## config.mk

```make
export PLATFORM = ihp-sg13g2
export DESIGN_NAME = ksa_sub_pipe
export DESIGN_NICKNAME = d
export VERILOG_FILES = /design/src/rtl/ksa_sub_pipe_pkg.sv /design/src/rtl/ksa_prefix_row.sv /design/src/rtl/ksa_sub_pipe.sv
export SDC_FILE = /design/constraint.sdc
export NUM_CORES = 1
export LEC_CHECK = 0
export BUFFER_PORTS_ARGS = -buffer_cell sg13g2_buf_2
export CORE_ASPECT_RATIO = 0.75
export CORE_MARGIN = 22
export CORE_UTILIZATION = 52
export CTS_CLUSTER_DIAMETER = 200
export DETAILED_ROUTE_END_ITERATION = 8
export PLACE_DENSITY = 0.77
export SLEW_MARGIN = 20
export SYNTH_ARGS = -nofsm -noshare
export SYNTH_HDL_FRONTEND = slang
export SYNTH_HIERARCHICAL = 1
export SYNTH_SLANG_ARGS = --single-unit
```

## constraint.sdc

```tcl
create_clock -name clk -period 0.8 [get_ports clk]
set_input_delay 0.12 -clock clk [delete_from_list [all_inputs] [get_ports clk]]
set_output_delay 0.12 -clock clk [all_outputs]
set_load 0.01 [all_outputs]
```

## src/rtl/ksa_sub_pipe_pkg.sv

```systemverilog
// Shared definitions for the pipelined Kogge-Stone subtractor.
// Holds the default width, the prefix level count and the per-bit generate/propagate pair.
package ksa_sub_pipe_pkg;
  localparam int W_DEF = 8;
  localparam int LVL   = $clog2(W_DEF);

  typedef struct packed {
    logic g;
    logic p;
  } pg_t;
endpackage

```

## src/rtl/ksa_prefix_row.sv

```systemverilog
// One Kogge-Stone prefix level.
// Bits at or above D merge with the bit D places below them; lower bits pass through unchanged.
module ksa_prefix_row
  import ksa_sub_pipe_pkg::*;
#(
  parameter int W = W_DEF,
  parameter int D = 1
) (
  input  pg_t [W-1:0] pg,
  output pg_t [W-1:0] pg_nxt
);

  for (genvar i = 0; i < W; i++) begin : g_bit
    if (i >= D) begin : g_merge
      assign pg_nxt[i].g = pg[i].g | (pg[i].p & pg[i-D].g);
      assign pg_nxt[i].p = pg[i].p & pg[i-D].p;
    end else begin : g_pass
      assign pg_nxt[i] = pg[i];
    end
  end

endmodule

```

## src/rtl/ksa_sub_pipe.sv

```systemverilog
// Two-stage pipelined a - b using a Kogge-Stone carry network with carry-in 1.
// Stage 1 holds p and prefix level 1; stage 2 holds diff/borrow/zero after the remaining levels.
module ksa_sub_pipe
  import ksa_sub_pipe_pkg::*;
#(
  parameter int W = W_DEF
) (
  input  logic         clk,
  input  logic         rst_n,
  input  logic         in_valid,
  output logic         in_ready,
  input  logic [W-1:0] a,
  input  logic [W-1:0] b,
  output logic         out_valid,
  input  logic         out_ready,
  output logic [W-1:0] diff,
  output logic         borrow,
  output logic         zero
);

  localparam int NLVL = $clog2(W);

  pg_t  [W-1:0] pg0;
  pg_t  [W-1:0] pg1;
  logic [W-1:0] p_raw;

  logic         s1_valid;
  logic [W-1:0] s1_p;
  pg_t  [W-1:0] s1_pg;

  logic         s2_adv;
  logic [W-1:0] carry;
  logic [W-1:0] diff_c;
  logic         borrow_c;
  logic         zero_c;
  logic         unused_p;

  // Carry-in of 1 is folded into bit 0's generate.
  always_comb begin
    p_raw = a ^ ~b;
    for (int i = 0; i < W; i++) begin
      pg0[i].p = p_raw[i];
      pg0[i].g = a[i] & ~b[i];
    end
    pg0[0].g = (a[0] & ~b[0]) | p_raw[0];
  end

  ksa_prefix_row #(.W(W), .D(1)) u_lvl1 (
    .pg     (pg0),
    .pg_nxt (pg1)
  );

  assign s2_adv   = !out_valid || out_ready;
  assign in_ready = !s1_valid || s2_adv;

  always_ff @(posedge clk) begin
    if (!rst_n) begin
      s1_valid <= 1'b0;
      s1_p     <= '0;
      s1_pg    <= '0;
    end else if (in_ready) begin
      s1_valid <= in_valid;
      if (in_valid) begin
        s1_p  <= p_raw;
        s1_pg <= pg1;
      end
    end
  end

  pg_t [W-1:0] lvl [1:NLVL];
  assign lvl[1] = s1_pg;

  for (genvar k = 2; k <= NLVL; k++) begin : g_lvl
    ksa_prefix_row #(.W(W), .D(1 << (k - 1))) u_row (
      .pg     (lvl[k-1]),
      .pg_nxt (lvl[k])
    );
  end

  always_comb begin
    carry    = '0;
    unused_p = 1'b0;
    for (int i = 0; i < W; i++) begin
      carry[i] = lvl[NLVL][i].g;
      unused_p = unused_p ^ lvl[NLVL][i].p;
    end
    diff_c    = s1_p ^ {carry[W-2:0], 1'b1};
    borrow_c  = ~carry[W-1];
    zero_c    = ~|diff_c;
  end

  always_ff @(posedge clk) begin
    if (!rst_n) begin
      out_valid <= 1'b0;
      diff      <= '0;
      borrow    <= 1'b0;
      zero      <= 1'b0;
    end else if (s2_adv) begin
      out_valid <= s1_valid;
      if (s1_valid) begin
        diff   <= diff_c;
        borrow <= borrow_c;
        zero   <= zero_c;
      end
    end
  end

endmodule

```

## ihp-sg13g2_excerpts/config.mk

```make
# Excerpt of ihp-sg13g2/config.mk
# The design's config.mk overrides what is set with ?=.
export DONT_USE_CELLS += \
sg13g2_lgcp_1 \
sg13g2_sighold \
sg13g2_slgcp_1 \
sg13g2_dfrbp_2
export IO_PLACER_V ?= Metal2
export IO_PLACER_H ?= Metal3
export MIN_ROUTING_LAYER    ?= Metal2
export MAX_ROUTING_LAYER    ?= Metal5
```

## ihp-sg13g2_excerpts/tech.lef

```lef
# Excerpt of ihp-sg13g2/lef/sg13g2_tech.lef
LAYER Metal1
  TYPE ROUTING ;
  DIRECTION HORIZONTAL ;
  PITCH 0.42 ;
  WIDTH 0.16 ;
END Metal1
LAYER Metal2
  TYPE ROUTING ;
  DIRECTION VERTICAL ;
  PITCH 0.48 ;
  WIDTH 0.20 ;
END Metal2
LAYER Metal3
  TYPE ROUTING ;
  DIRECTION HORIZONTAL ;
  PITCH 0.42 ;
  WIDTH 0.20 ;
END Metal3
LAYER Metal4
  TYPE ROUTING ;
  DIRECTION VERTICAL ;
  PITCH 0.48 ;
  WIDTH 0.20 ;
END Metal4
LAYER Metal5
  TYPE ROUTING ;
  DIRECTION HORIZONTAL ;
  PITCH 0.42 ;
  WIDTH 0.20 ;
END Metal5
# Excerpt of ihp-sg13g2/lef/sg13g2_stdcell.lef
SITE CoreSite
  CLASS CORE ;
  SIZE 0.48 BY 3.78 ;
END CoreSite
```

## ihp-sg13g2_excerpts/setRC.tcl

```tcl
# Excerpt of ihp-sg13g2/setRC.tcl
# kohm/um and pF/um, for estimates until the routed wires are extracted.
set_layer_rc -layer Metal2 -resistance 2.53519E-03 -capacitance 1.69121E-04
set_layer_rc -layer Metal3 -resistance 1.54329E-03 -capacitance 1.82832E-04
set_layer_rc -layer Metal4 -resistance 6.31424E-04 -capacitance 1.66454E-04
set_layer_rc -layer Metal5 -resistance 6.84051E-04 -capacitance 8.57431E-05
set_wire_rc -signal -resistance 2.07259E-03 -capacitance 1.73072E-04
set_wire_rc -clock -resistance 2.48603E-03 -capacitance 1.44812E-04
```

## ihp-sg13g2_excerpts/cells.lib

```liberty
/* Excerpt of the cell library that the flow read, with its values unchanged. Cells: for some kinds
   of gate, the type with the most total area after synthesis of run 1. It also covers part of the
   worst setup path after layout of run 1. Delay tables are given for some arcs of that path, cut to
   the rows and columns near its slews and loads. Other cells, attributes and tables are omitted. */
/* ihp-sg13g2/lib/sg13g2_stdcell_typ_1p20V_25C.lib */
library (sg13g2_stdcell_typ_1p20V_25C) {
  delay_model : table_lookup;
  capacitive_load_unit (1,pf);
  leakage_power_unit : "1pW";
  time_unit : "1ns";
  voltage_unit : "1V";
  nom_temperature : 25;
  nom_voltage : 1.2;
  operating_conditions (sg13g2_stdcell_typ_1p20V_25C) {
    process : 1;
    temperature : 25;
    voltage : 1.2;
  }
  lu_table_template (TIMING_DELAY_7x7ds1) {
    variable_1 : input_net_transition;
    variable_2 : total_output_net_capacitance;
  }
  cell (sg13g2_a21oi_2) {
    area : 14.5152;
    cell_leakage_power : 228.946;
    pin (Y) {
      direction : "output";
      function : "!((A1*A2)+B1)";
      max_capacitance : 0.6;
    }
    pin (A1) {
      direction : "input";
      capacitance : 0.00581304;
    }
    pin (A2) {
      direction : "input";
      capacitance : 0.00608028;
    }
    pin (B1) {
      direction : "input";
      capacitance : 0.00564011;
    }
  }
  cell (sg13g2_and2_1) {
    area : 9.072;
    cell_leakage_power : 137.61;
    pin (X) {
      direction : "output";
      function : "(A*B)";
      max_capacitance : 0.3;
    }
    pin (A) {
      direction : "input";
      capacitance : 0.00254256;
    }
    pin (B) {
      direction : "input";
      capacitance : 0.00253612;
    }
  }
  cell (sg13g2_buf_16) {
    area : 45.36;
    pin (X) {
      direction : "output";
      function : "A";
      max_capacitance : 4.8;
      timing () {
        related_pin : "A";
        timing_sense : positive_unate;
        timing_type : combinational;
        cell_fall (TIMING_DELAY_7x7ds1) {
          index_1 ("0.0186, 0.0966");
          index_2 ("0.001, 0.3744");
          values ( \
            "0.0631229, 0.12956", \
            "0.100157, 0.167888" \
          );
        }
      }
    }
    pin (A) {
      direction : "input";
      capacitance : 0.0170499;
    }
  }
  cell (sg13g2_buf_4) {
    area : 14.5152;
    pin (X) {
      direction : "output";
      function : "A";
      max_capacitance : 1.2;
      timing () {
        related_pin : "A";
        timing_sense : positive_unate;
        timing_type : combinational;
        cell_fall (TIMING_DELAY_7x7ds1) {
          index_1 ("0.0186, 0.0966");
          index_2 ("0.001, 0.0936, 0.156");
          values ( \
            "0.0624446, 0.126646, 0.162059", \
            "0.0998451, 0.165055, 0.200625" \
          );
        }
      }
    }
    pin (A) {
      direction : "input";
      capacitance : 0.00370215;
    }
  }
  cell (sg13g2_dfrbpq_1) {
    area : 48.9888;
    cell_leakage_power : 510.516;
    pin (Q) {
      direction : "output";
      function : "IQ";
      max_capacitance : 0.3;
    }
    pin (CLK) {
      direction : "input";
      capacitance : 0.00276968;
    }
    pin (D) {
      direction : "input";
      capacitance : 0.00141962;
    }
    pin (RESET_B) {
      direction : "input";
      capacitance : 0.00508666;
    }
    ff (IQ,IQN) {
      clear : "RESET_B'";
      clocked_on : "CLK";
      next_state : "D";
    }
  }
  cell (sg13g2_dfrbpq_2) {
    area : 50.8032;
    pin (Q) {
      direction : "output";
      function : "IQ";
      max_capacitance : 0.6;
      timing () {
        related_pin : "CLK";
        timing_sense : non_unate;
        timing_type : rising_edge;
        cell_rise (TIMING_DELAY_7x7ds1) {
          index_1 ("0.0186, 0.0966");
          index_2 ("0.001, 0.0468, 0.078");
          values ( \
            "0.167479, 0.239245, 0.282804", \
            "0.205028, 0.276785, 0.320311" \
          );
        }
      }
    }
    pin (CLK) {
      direction : "input";
      capacitance : 0.00277906;
    }
    pin (D) {
      direction : "input";
      capacitance : 0.00142328;
    }
    pin (RESET_B) {
      direction : "input";
      capacitance : 0.00513072;
    }
    ff (IQ,IQN) {
      clear : "RESET_B'";
      clocked_on : "CLK";
      next_state : "D";
    }
  }
  cell (sg13g2_nand2_2) {
    area : 10.8864;
    cell_leakage_power : 160.595;
    pin (Y) {
      direction : "output";
      function : "!(A*B)";
      max_capacitance : 0.6;
    }
    pin (A) {
      direction : "input";
      capacitance : 0.00559162;
    }
    pin (B) {
      direction : "input";
      capacitance : 0.00571313;
    }
  }
  cell (sg13g2_nand3b_1) {
    area : 12.7008;
    pin (Y) {
      direction : "output";
      function : "!(!A_N*B*C)";
      max_capacitance : 0.3;
      timing () {
        related_pin : "B";
        timing_sense : negative_unate;
        timing_type : combinational;
        cell_fall (TIMING_DELAY_7x7ds1) {
          index_1 ("0.0186, 0.0966");
          index_2 ("0.001, 0.0234");
          values ( \
            "0.0562315, 0.19242", \
            "0.0810279, 0.225939" \
          );
        }
      }
    }
    pin (A_N) {
      direction : "input";
      capacitance : 0.00222256;
    }
    pin (B) {
      direction : "input";
      capacitance : 0.00297309;
    }
    pin (C) {
      direction : "input";
      capacitance : 0.00298984;
    }
  }
}
```

Use of the excerpt's cells after synthesis of run 1
{"cell": "dfrbpq_1", "n": 36, "area_um2": 1763.6}
{"cell": "a21oi_2", "n": 20, "area_um2": 290.3}
{"cell": "nand2_2", "n": 21, "area_um2": 228.6}
{"cell": "and2_1", "n": 17, "area_um2": 154.2}
{"cell": "buf_4", "n": 1, "area_um2": 14.5}
{"cell": "nand3b_1", "n": 1, "area_um2": 12.7}
{"cell": "types not in the excerpt (18)", "n": 139, "area_um2": 1362.6}
{"cell": "total", "n": 235, "area_um2": 3826.6}

Slew, load and delay along the final worst setup path of run 1
Loads are pin plus wire capacitance. Wire resistance can move a delay away from a plain table lookup.
{"block": "layout_launch", "kind": "register to output", "launch_clk_at_ns": 0.2299}
{"cell": "dfrbpq_2", "arc": "CLK -> Q", "edge_in_out": "rise -> rise", "wire_delay_in_ns": 0.0000, "input_transition_ns": 0.0458, "fanout": 2, "load_pF": 0.0163, "arc_delay_ns": 0.2045}
{"cell": "nand3b_1", "arc": "B -> Y", "edge_in_out": "rise -> fall", "wire_delay_in_ns": 0.0001, "input_transition_ns": 0.0460, "fanout": 1, "load_pF": 0.0046, "arc_delay_ns": 0.0873}
{"cell": "buf_4", "arc": "A -> X", "edge_in_out": "fall -> fall", "wire_delay_in_ns": 0.0000, "input_transition_ns": 0.0659, "fanout": 2, "load_pF": 0.0286, "arc_delay_ns": 0.1043}
{"cell": "buf_16", "arc": "A -> X", "edge_in_out": "fall -> fall", "wire_delay_in_ns": 0.0004, "input_transition_ns": 0.0365, "fanout": 3, "load_pF": 0.0348, "arc_delay_ns": 0.0776}
{"cell": "buf_16", "arc": "A -> X", "edge_in_out": "fall -> fall", "wire_delay_in_ns": 0.0004, "input_transition_ns": 0.0228, "fanout": 4, "load_pF": 0.0297, "arc_delay_ns": 0.0702}
{"cell": "buf_16", "arc": "A -> X", "edge_in_out": "fall -> fall", "wire_delay_in_ns": 0.0005, "input_transition_ns": 0.0215, "fanout": 1, "load_pF": 0.0131, "arc_delay_ns": 0.0666}
{"block": "layout_capture", "t_arrival_ns": 0.8420, "required_time_ns": 0.6800, "setup_slack_ns": -0.1620}

==> results of run 1 <==
## through the flow
step                setup WS (ns)  instances
global placement          -0.1482        307
global route              -0.2172        329
floorplan                -0.08932        246
detailed placement        -0.2098        307
finish                    -0.1621        329
CTS                       -0.1493        327
## layer usage
layer | vias to the layer above | track usage
Metal5 | - | 0
Metal4 | 0 | 0
Metal3 | 18 | 0.09176
Metal2 | 743 | 0.1596
Metal1 | 929 | -
## registers in the layout, indices dropped and copies added, names as in the netlist
register,cells
diff,8
s1_p,8
lvl,14
borrow,1
out_valid,1
zero,1
s1_valid,1
## repair_timing
action,4_1_cts,5_1_grt
gates resized for setup,31,36
setup buffers,5,3
setup endpoints to repair,33,33
pin swaps,42,17
## final cells by class
| cell class | count | share of cell area |
|---|---|---|
| Multi-Input combinational cell | 155 | 0.3626 |
| Sequential cell | 34 | 0.3394 |
| Timing Repair Buffer | 88 | 0.2117 |
| Tie cell | 34 | 0.04991 |
| Clock buffer | 9 | 0.02642 |
| Clock inverter | 6 | 0.006606 |
| Inverter | 3 | 0.003303 |
## cells in the final DEF, fill, tap and decap left out
master / n
nor2_2: 4
tiehi: 34
a21o_1: 17
nor4_2: 2
buf_1: 28
nor3_1: 2
xor2_1: 7
nor2b_2: 3
buf_16: 3
nand3b_1: 1
a21oi_2: 23
nor2_1: 3
buf_8: 12
o21ai_1: 2
or2_1: 2
nand3_1: 23
nand2b_2: 1
nand2_1: 4
nor2b_1: 12
buf_2: 42
a21oi_1: 2
and2_1: 10
xnor2_1: 8
inv_1: 9
nand2b_1: 1
nand2_2: 23
buf_4: 12
dfrbpq_1: 27
nor3_2: 5
dfrbpq_2: 7
## where the power goes
part | switching, mW | internal (mW)
combinational | 0.290 | 0.288
sequential | 0.0440 | 2.43
clock | 0.440 | 0.434
## worst register-to-register path: cells and delay by family (launching register included)
| kind | cells | stage delay (ns) |
|---|---|---|
| AOI/OAI and AO/OA | 3 | 0.31 |
| xor gates and xnor gates | 1 | 0.12 |
| DFF | 1 | 0.19 |
| and+or+nand+nor | 2 | 0.20 |
## worst max path at each step
| stage | from | end | slack (ns) | depth (start not counted) |
|---|---|---|---|---|
| floorplan | lvl[39] | zero | -0.09 | 6 |
| global placement | out_ready | s1_p[2] | -0.15 | 7 |
| detailed placement | out_ready | lvl[33] | -0.21 | 7 |
| CTS | out_valid | diff[4] | -0.15 | 6 |
| global route | lvl[39] | zero | -0.22 | 6 |
| finish | out_valid | in_ready | -0.16 | 5 |
==> reports/metrics.yaml, run 1 <==
clock_network:
  cts-htree-levels: 3
  cts_num_sinks: 34
  clk_pin_slew_ns: 0.05
  cts_inserted_buffers: 9
  clockBufferDepth: 2
  tritoncts: "done"
  hold_buffers: 0
  root_buffer: "buf_4"
  clock_latency_ns: 0.23
floorplan:
  dieHeight_um: 115.5
  dieArea_um2: 16100
  start_util: 0.5483
  die_w_um: 139.3
  coreArea_um2: 6467
  fp-row-count: 18
  ioPinCount: 32
  taps: 0
run_status:
  status: "finished with violations"
  violations: "setup timing"
routing:
  final_antenna_net_count: 0
  drt_iter0_drc: 80
  viasPerCell: 5.137
  metal3WireLength_um: 2888
  wl_per_cell_um: 21.08
  wl_metal2_um: 3947
  drcViolationCount: 0
  top_layer: "Metal4"
  drtPass1Iterations: 4
  vias: 1690
  route.metal4.wl_um: 100
  wirelength_um: 6936
worst_setup_path:
  reg2reg_depth: 6
  startpoint_type: "flop"
  path_cells: "nand3b_1, buf_4, buf_16, buf_16, buf_16"
  crit_slowest_cell: "dfrbpq_2"
  reg2reg_from: "lvl[39]"
  cp_top_family: "buffers and inverters"
  crit_buf_inv: 4
  timing.reg2reg.setup_slack_ns: -0.15
  path_common_cell: "buf_16"
  r2r_end: "zero"
  crit_path_max_incr_delay_ns: 0.20
  critPathCaptureType: "primary output"
  crit_arrival_ns: 0.84
  crit_type: "reg2out"
  path_max_fanout: 4
  critPathRequiredTime_ns: 0.68
power_and_ir_drop:
  p_leak_nw: 131.8
  peakVddDrop_mv: 9.307
  power_per_cell_area_nw_per_um2: 793.3
  total_power_mw: 3.922
cells_and_area:
  diodes: 0
  final_nets: 345
  multi_input_area_um2: 1793
  ff_latch_area_um2: 1678
  n_fill_cell: 284
  area_growth_pct: 39.46
  drive_gt1_frac: 0.4164
  final_util: 0.7646
  design_area_um2: 4944
synth:
  syn_area_um2: 3545
  ys_warn_count: 6
  syn_avg_cell_area_um2: 16.64
  netlist_instances: 213
sta:
  setup_ws_ns: -0.1621
  setup-tns-final_ns: -3.736
  clock_skew_ns: 0.007669
  holdWs_ns: 0.07786
  drv_fanout: 0
  finalSetupViolCount: 33
  min_period_over_period: 1.203
  rsz0062_at_grt: "yes"
  slew_viol_final: 0
  tightest_slew_ns: 0.1792
  fin_crit_ns: 0.9621
  max_freq_mhz: 1039
  slew_headroom: 0.9285
  final_hold_viol_count: 0
global_routing:
  grt.overflow.total: 0
  grt_pass1_wl_um: 11060
  grt_max_degree: 9
  antenna_found_initial: 0
  grt_use_total: 0.06088
  first_global_vias: 1840
place:
  io_buffers: 31
  dpl_cell_area_um2: 4300
  place.gp.congestion: 0.5003
  dp_hpwl_um: 5095
min_path:
  min_from: "rst_n"
  hold-path-endpoint: "out_valid"
  min_path_cells: 3
  hold_path_class: "in2reg"
flow_run:
  drv_cap: 0
No activity file was read; power rests on OpenSTA's default activity.
==> run 2, diff against run 1 <==
--- a/config.mk
+++ b/config.mk
@@ -8,10 +8,10 @@
 export BUFFER_PORTS_ARGS = -buffer_cell sg13g2_buf_2
 export CORE_ASPECT_RATIO = 0.75
 export CORE_MARGIN = 22
-export CORE_UTILIZATION = 52
+export CORE_UTILIZATION = 45
 export CTS_CLUSTER_DIAMETER = 200
 export DETAILED_ROUTE_END_ITERATION = 8
-export PLACE_DENSITY = 0.77
+export PLACE_DENSITY = 0.68
 export SLEW_MARGIN = 20
 export SYNTH_ARGS = -nofsm -noshare
 export SYNTH_HDL_FRONTEND = slang
==> reports/metrics.yaml, run 2 (synthesis results as in run 1) <==
run_status:
  status: "finished with violations"
  violations: "setup timing"
cells_and_area:
  n_fill_cell: 438
  drive_gt1_frac: 0.3958
  design_area_um2: 4892
  largest_register_ffs: 14
  final_cell_mix: "37 x buf_2, 34 x tiehi, 34 x buf_1"
  final_common_cell: "buf_2"
  diodes: 0
  area_growth_pct: 37.97
  final_util: 0.6329
  final_nets: 347
routing:
  drcViolationCount: 0
  drtPass1Iterations: 4
  final_antenna_net_count: 0
  drt_iter0_drc: 79
  viasPerCell: 5.051
  wirelength_um: 6723
  wl_per_cell_um: 20.31
  vias: 1672
global_routing:
  first_global_vias: 1873
  grt_max_degree: 9
  grt.overflow.total: 0
  antenna_found_initial: 0
  grt_use_total: 0.05613
  grt_pass1_wl_um: 10880
floorplan:
  dieHeight_um: 120.9
  coreArea_um2: 7729
  taps: 0
  fp-row-count: 20
  ioPinCount: 32
  start_util: 0.4587
  die_w_um: 146.5
  dieArea_um2: 17710
sta:
  tightest_slew_ns: 0.1840
  setup_ws_ns: -0.1846
  slew_viol_final: 0
  slew_headroom: 0.9266
  fin_crit_ns: 0.9846
  drv_fanout: 0
  min_period_over_period: 1.231
  clock_skew_ns: 0.004681
  max_freq_mhz: 1016
  rsz0062_at_grt: "yes"
  final_hold_viol_count: 0
  finalSetupViolCount: 33
place:
  dp_hpwl_um: 5034
  place.gp.congestion: 0.5115
  dpl_cell_area_um2: 4351
  io_buffers: 31
  post-place-ws_ns: -0.1662
clock_network:
  root_buffer: "buf_4"
  cts-htree-levels: 3
  cts_inserted_buffers: 9
  hold_buffers: 0
  clockBufferDepth: 2
  cts_num_sinks: 34
  tritoncts: "done"
  clk_pin_slew_ns: 0.04
  clock_latency_ns: 0.23
power_and_ir_drop:
  p_leak_nw: 201.8
  peakVddDrop_mv: 10.88
  power_per_cell_area_nw_per_um2: 798.7
  total_power_mw: 3.907
worst_setup_path:
  path_cells: "a21o_1, a21o_1, xor2_1, nor4_2, nand2_1, o21ai_1"
  crit_type: "reg2reg"
  startpoint_type: "flop"
  critPathCaptureType: "flop"
  critPathRequiredTime_ns: 0.90
  path_common_cell: "a21o_1"
  crit_slowest_cell: "dfrbpq_1"
  crit_path_max_incr_delay_ns: 0.19
  crit_arrival_ns: 1.09
  path_max_fanout: 3
min_path:
  hold_path_class: "in2reg"
flow_run:
  drv_cap: 0
[run 2: changes by cell type in the layout (fill, tap and decap cells not counted), moves of 2 or more]
cell      delta
buf_16       -2
buf_1        +6
buf_2        -5
nor2_2       -3
buf_8        +2
nor2_1       +3
dfrbpq_2     +2
dfrbpq_1     -2
[run 2: repair_timing]
item / in CTS / in global routing
pin swaps: 12 / 43
endpoints found under the setup margin: 34 / 35
gates cloned: 0 / 0
setup buffers: 5 / 7
gates resized for setup: 21 / 35
[run 2: worst paths after layout]
check,slack [ns],depth (start not counted),to,startpoint
max,-0.18,6,zero,lvl[42]
min,0.07,3,out_valid,rst_n
max reg2reg,-0.18,6,zero,lvl[42]
min reg2reg,0.29,2,zero,zero
[run 2: metrics by stage]
stage	instances	hold WS [ns]	TNS [ns]
6_report	331	0.07030	-3.167
5_1_grt	331	0.05737	-5.106
4_1_cts	327	0.06625	-1.923
3_5_place_dp	308	0.2868	-3.085
3_3_place_gp	308	0.2814	-3.021
2_1_floorplan	246	0.2046	-0.08932
[run 2: layout make-up]
class / instances / area [µm²] / area share
clock inverter: 6 / 32.66 / 0.006677
tie: 34 / 246.8 / 0.05045
multi-input combinational: 155 / 1767 / 0.3613
inverter: 3 / 16.33 / 0.003338
clock buffer: 9 / 130.6 / 0.02671
sequential: 34 / 1682 / 0.3438
timing repair buffer: 90 / 1016 / 0.2077
[run 2: power breakdown]
group / switching (mW) / internal (mW) / total (mW)
registers: 0.0434 / 2.43 / 2.47
clock network: 0.433 / 0.434 / 0.868
logic: 0.277 / 0.290 / 0.568
total: 0.754 / 3.15 / 3.91
[run 2: per-layer routing]
layer   share of wire  track usage  routed length, µm  up-vias
Metal5              0            0                  0        -
Metal4         0.0070            0                 47        0
Metal3           0.45      0.09395               3048       13
Metal2           0.54       0.1364               3627      726
Metal1              -            -                  -      933
[run 2: worst max-delay path: cells and delay by family, from the launching register on]
family / cells / cell delay [ns]
AOI/OAI and AO/OA: 3 / 0.31
and+or+nand+nor: 2 / 0.23
DFF: 1 / 0.19
xor gates and xnor gates: 1 / 0.13
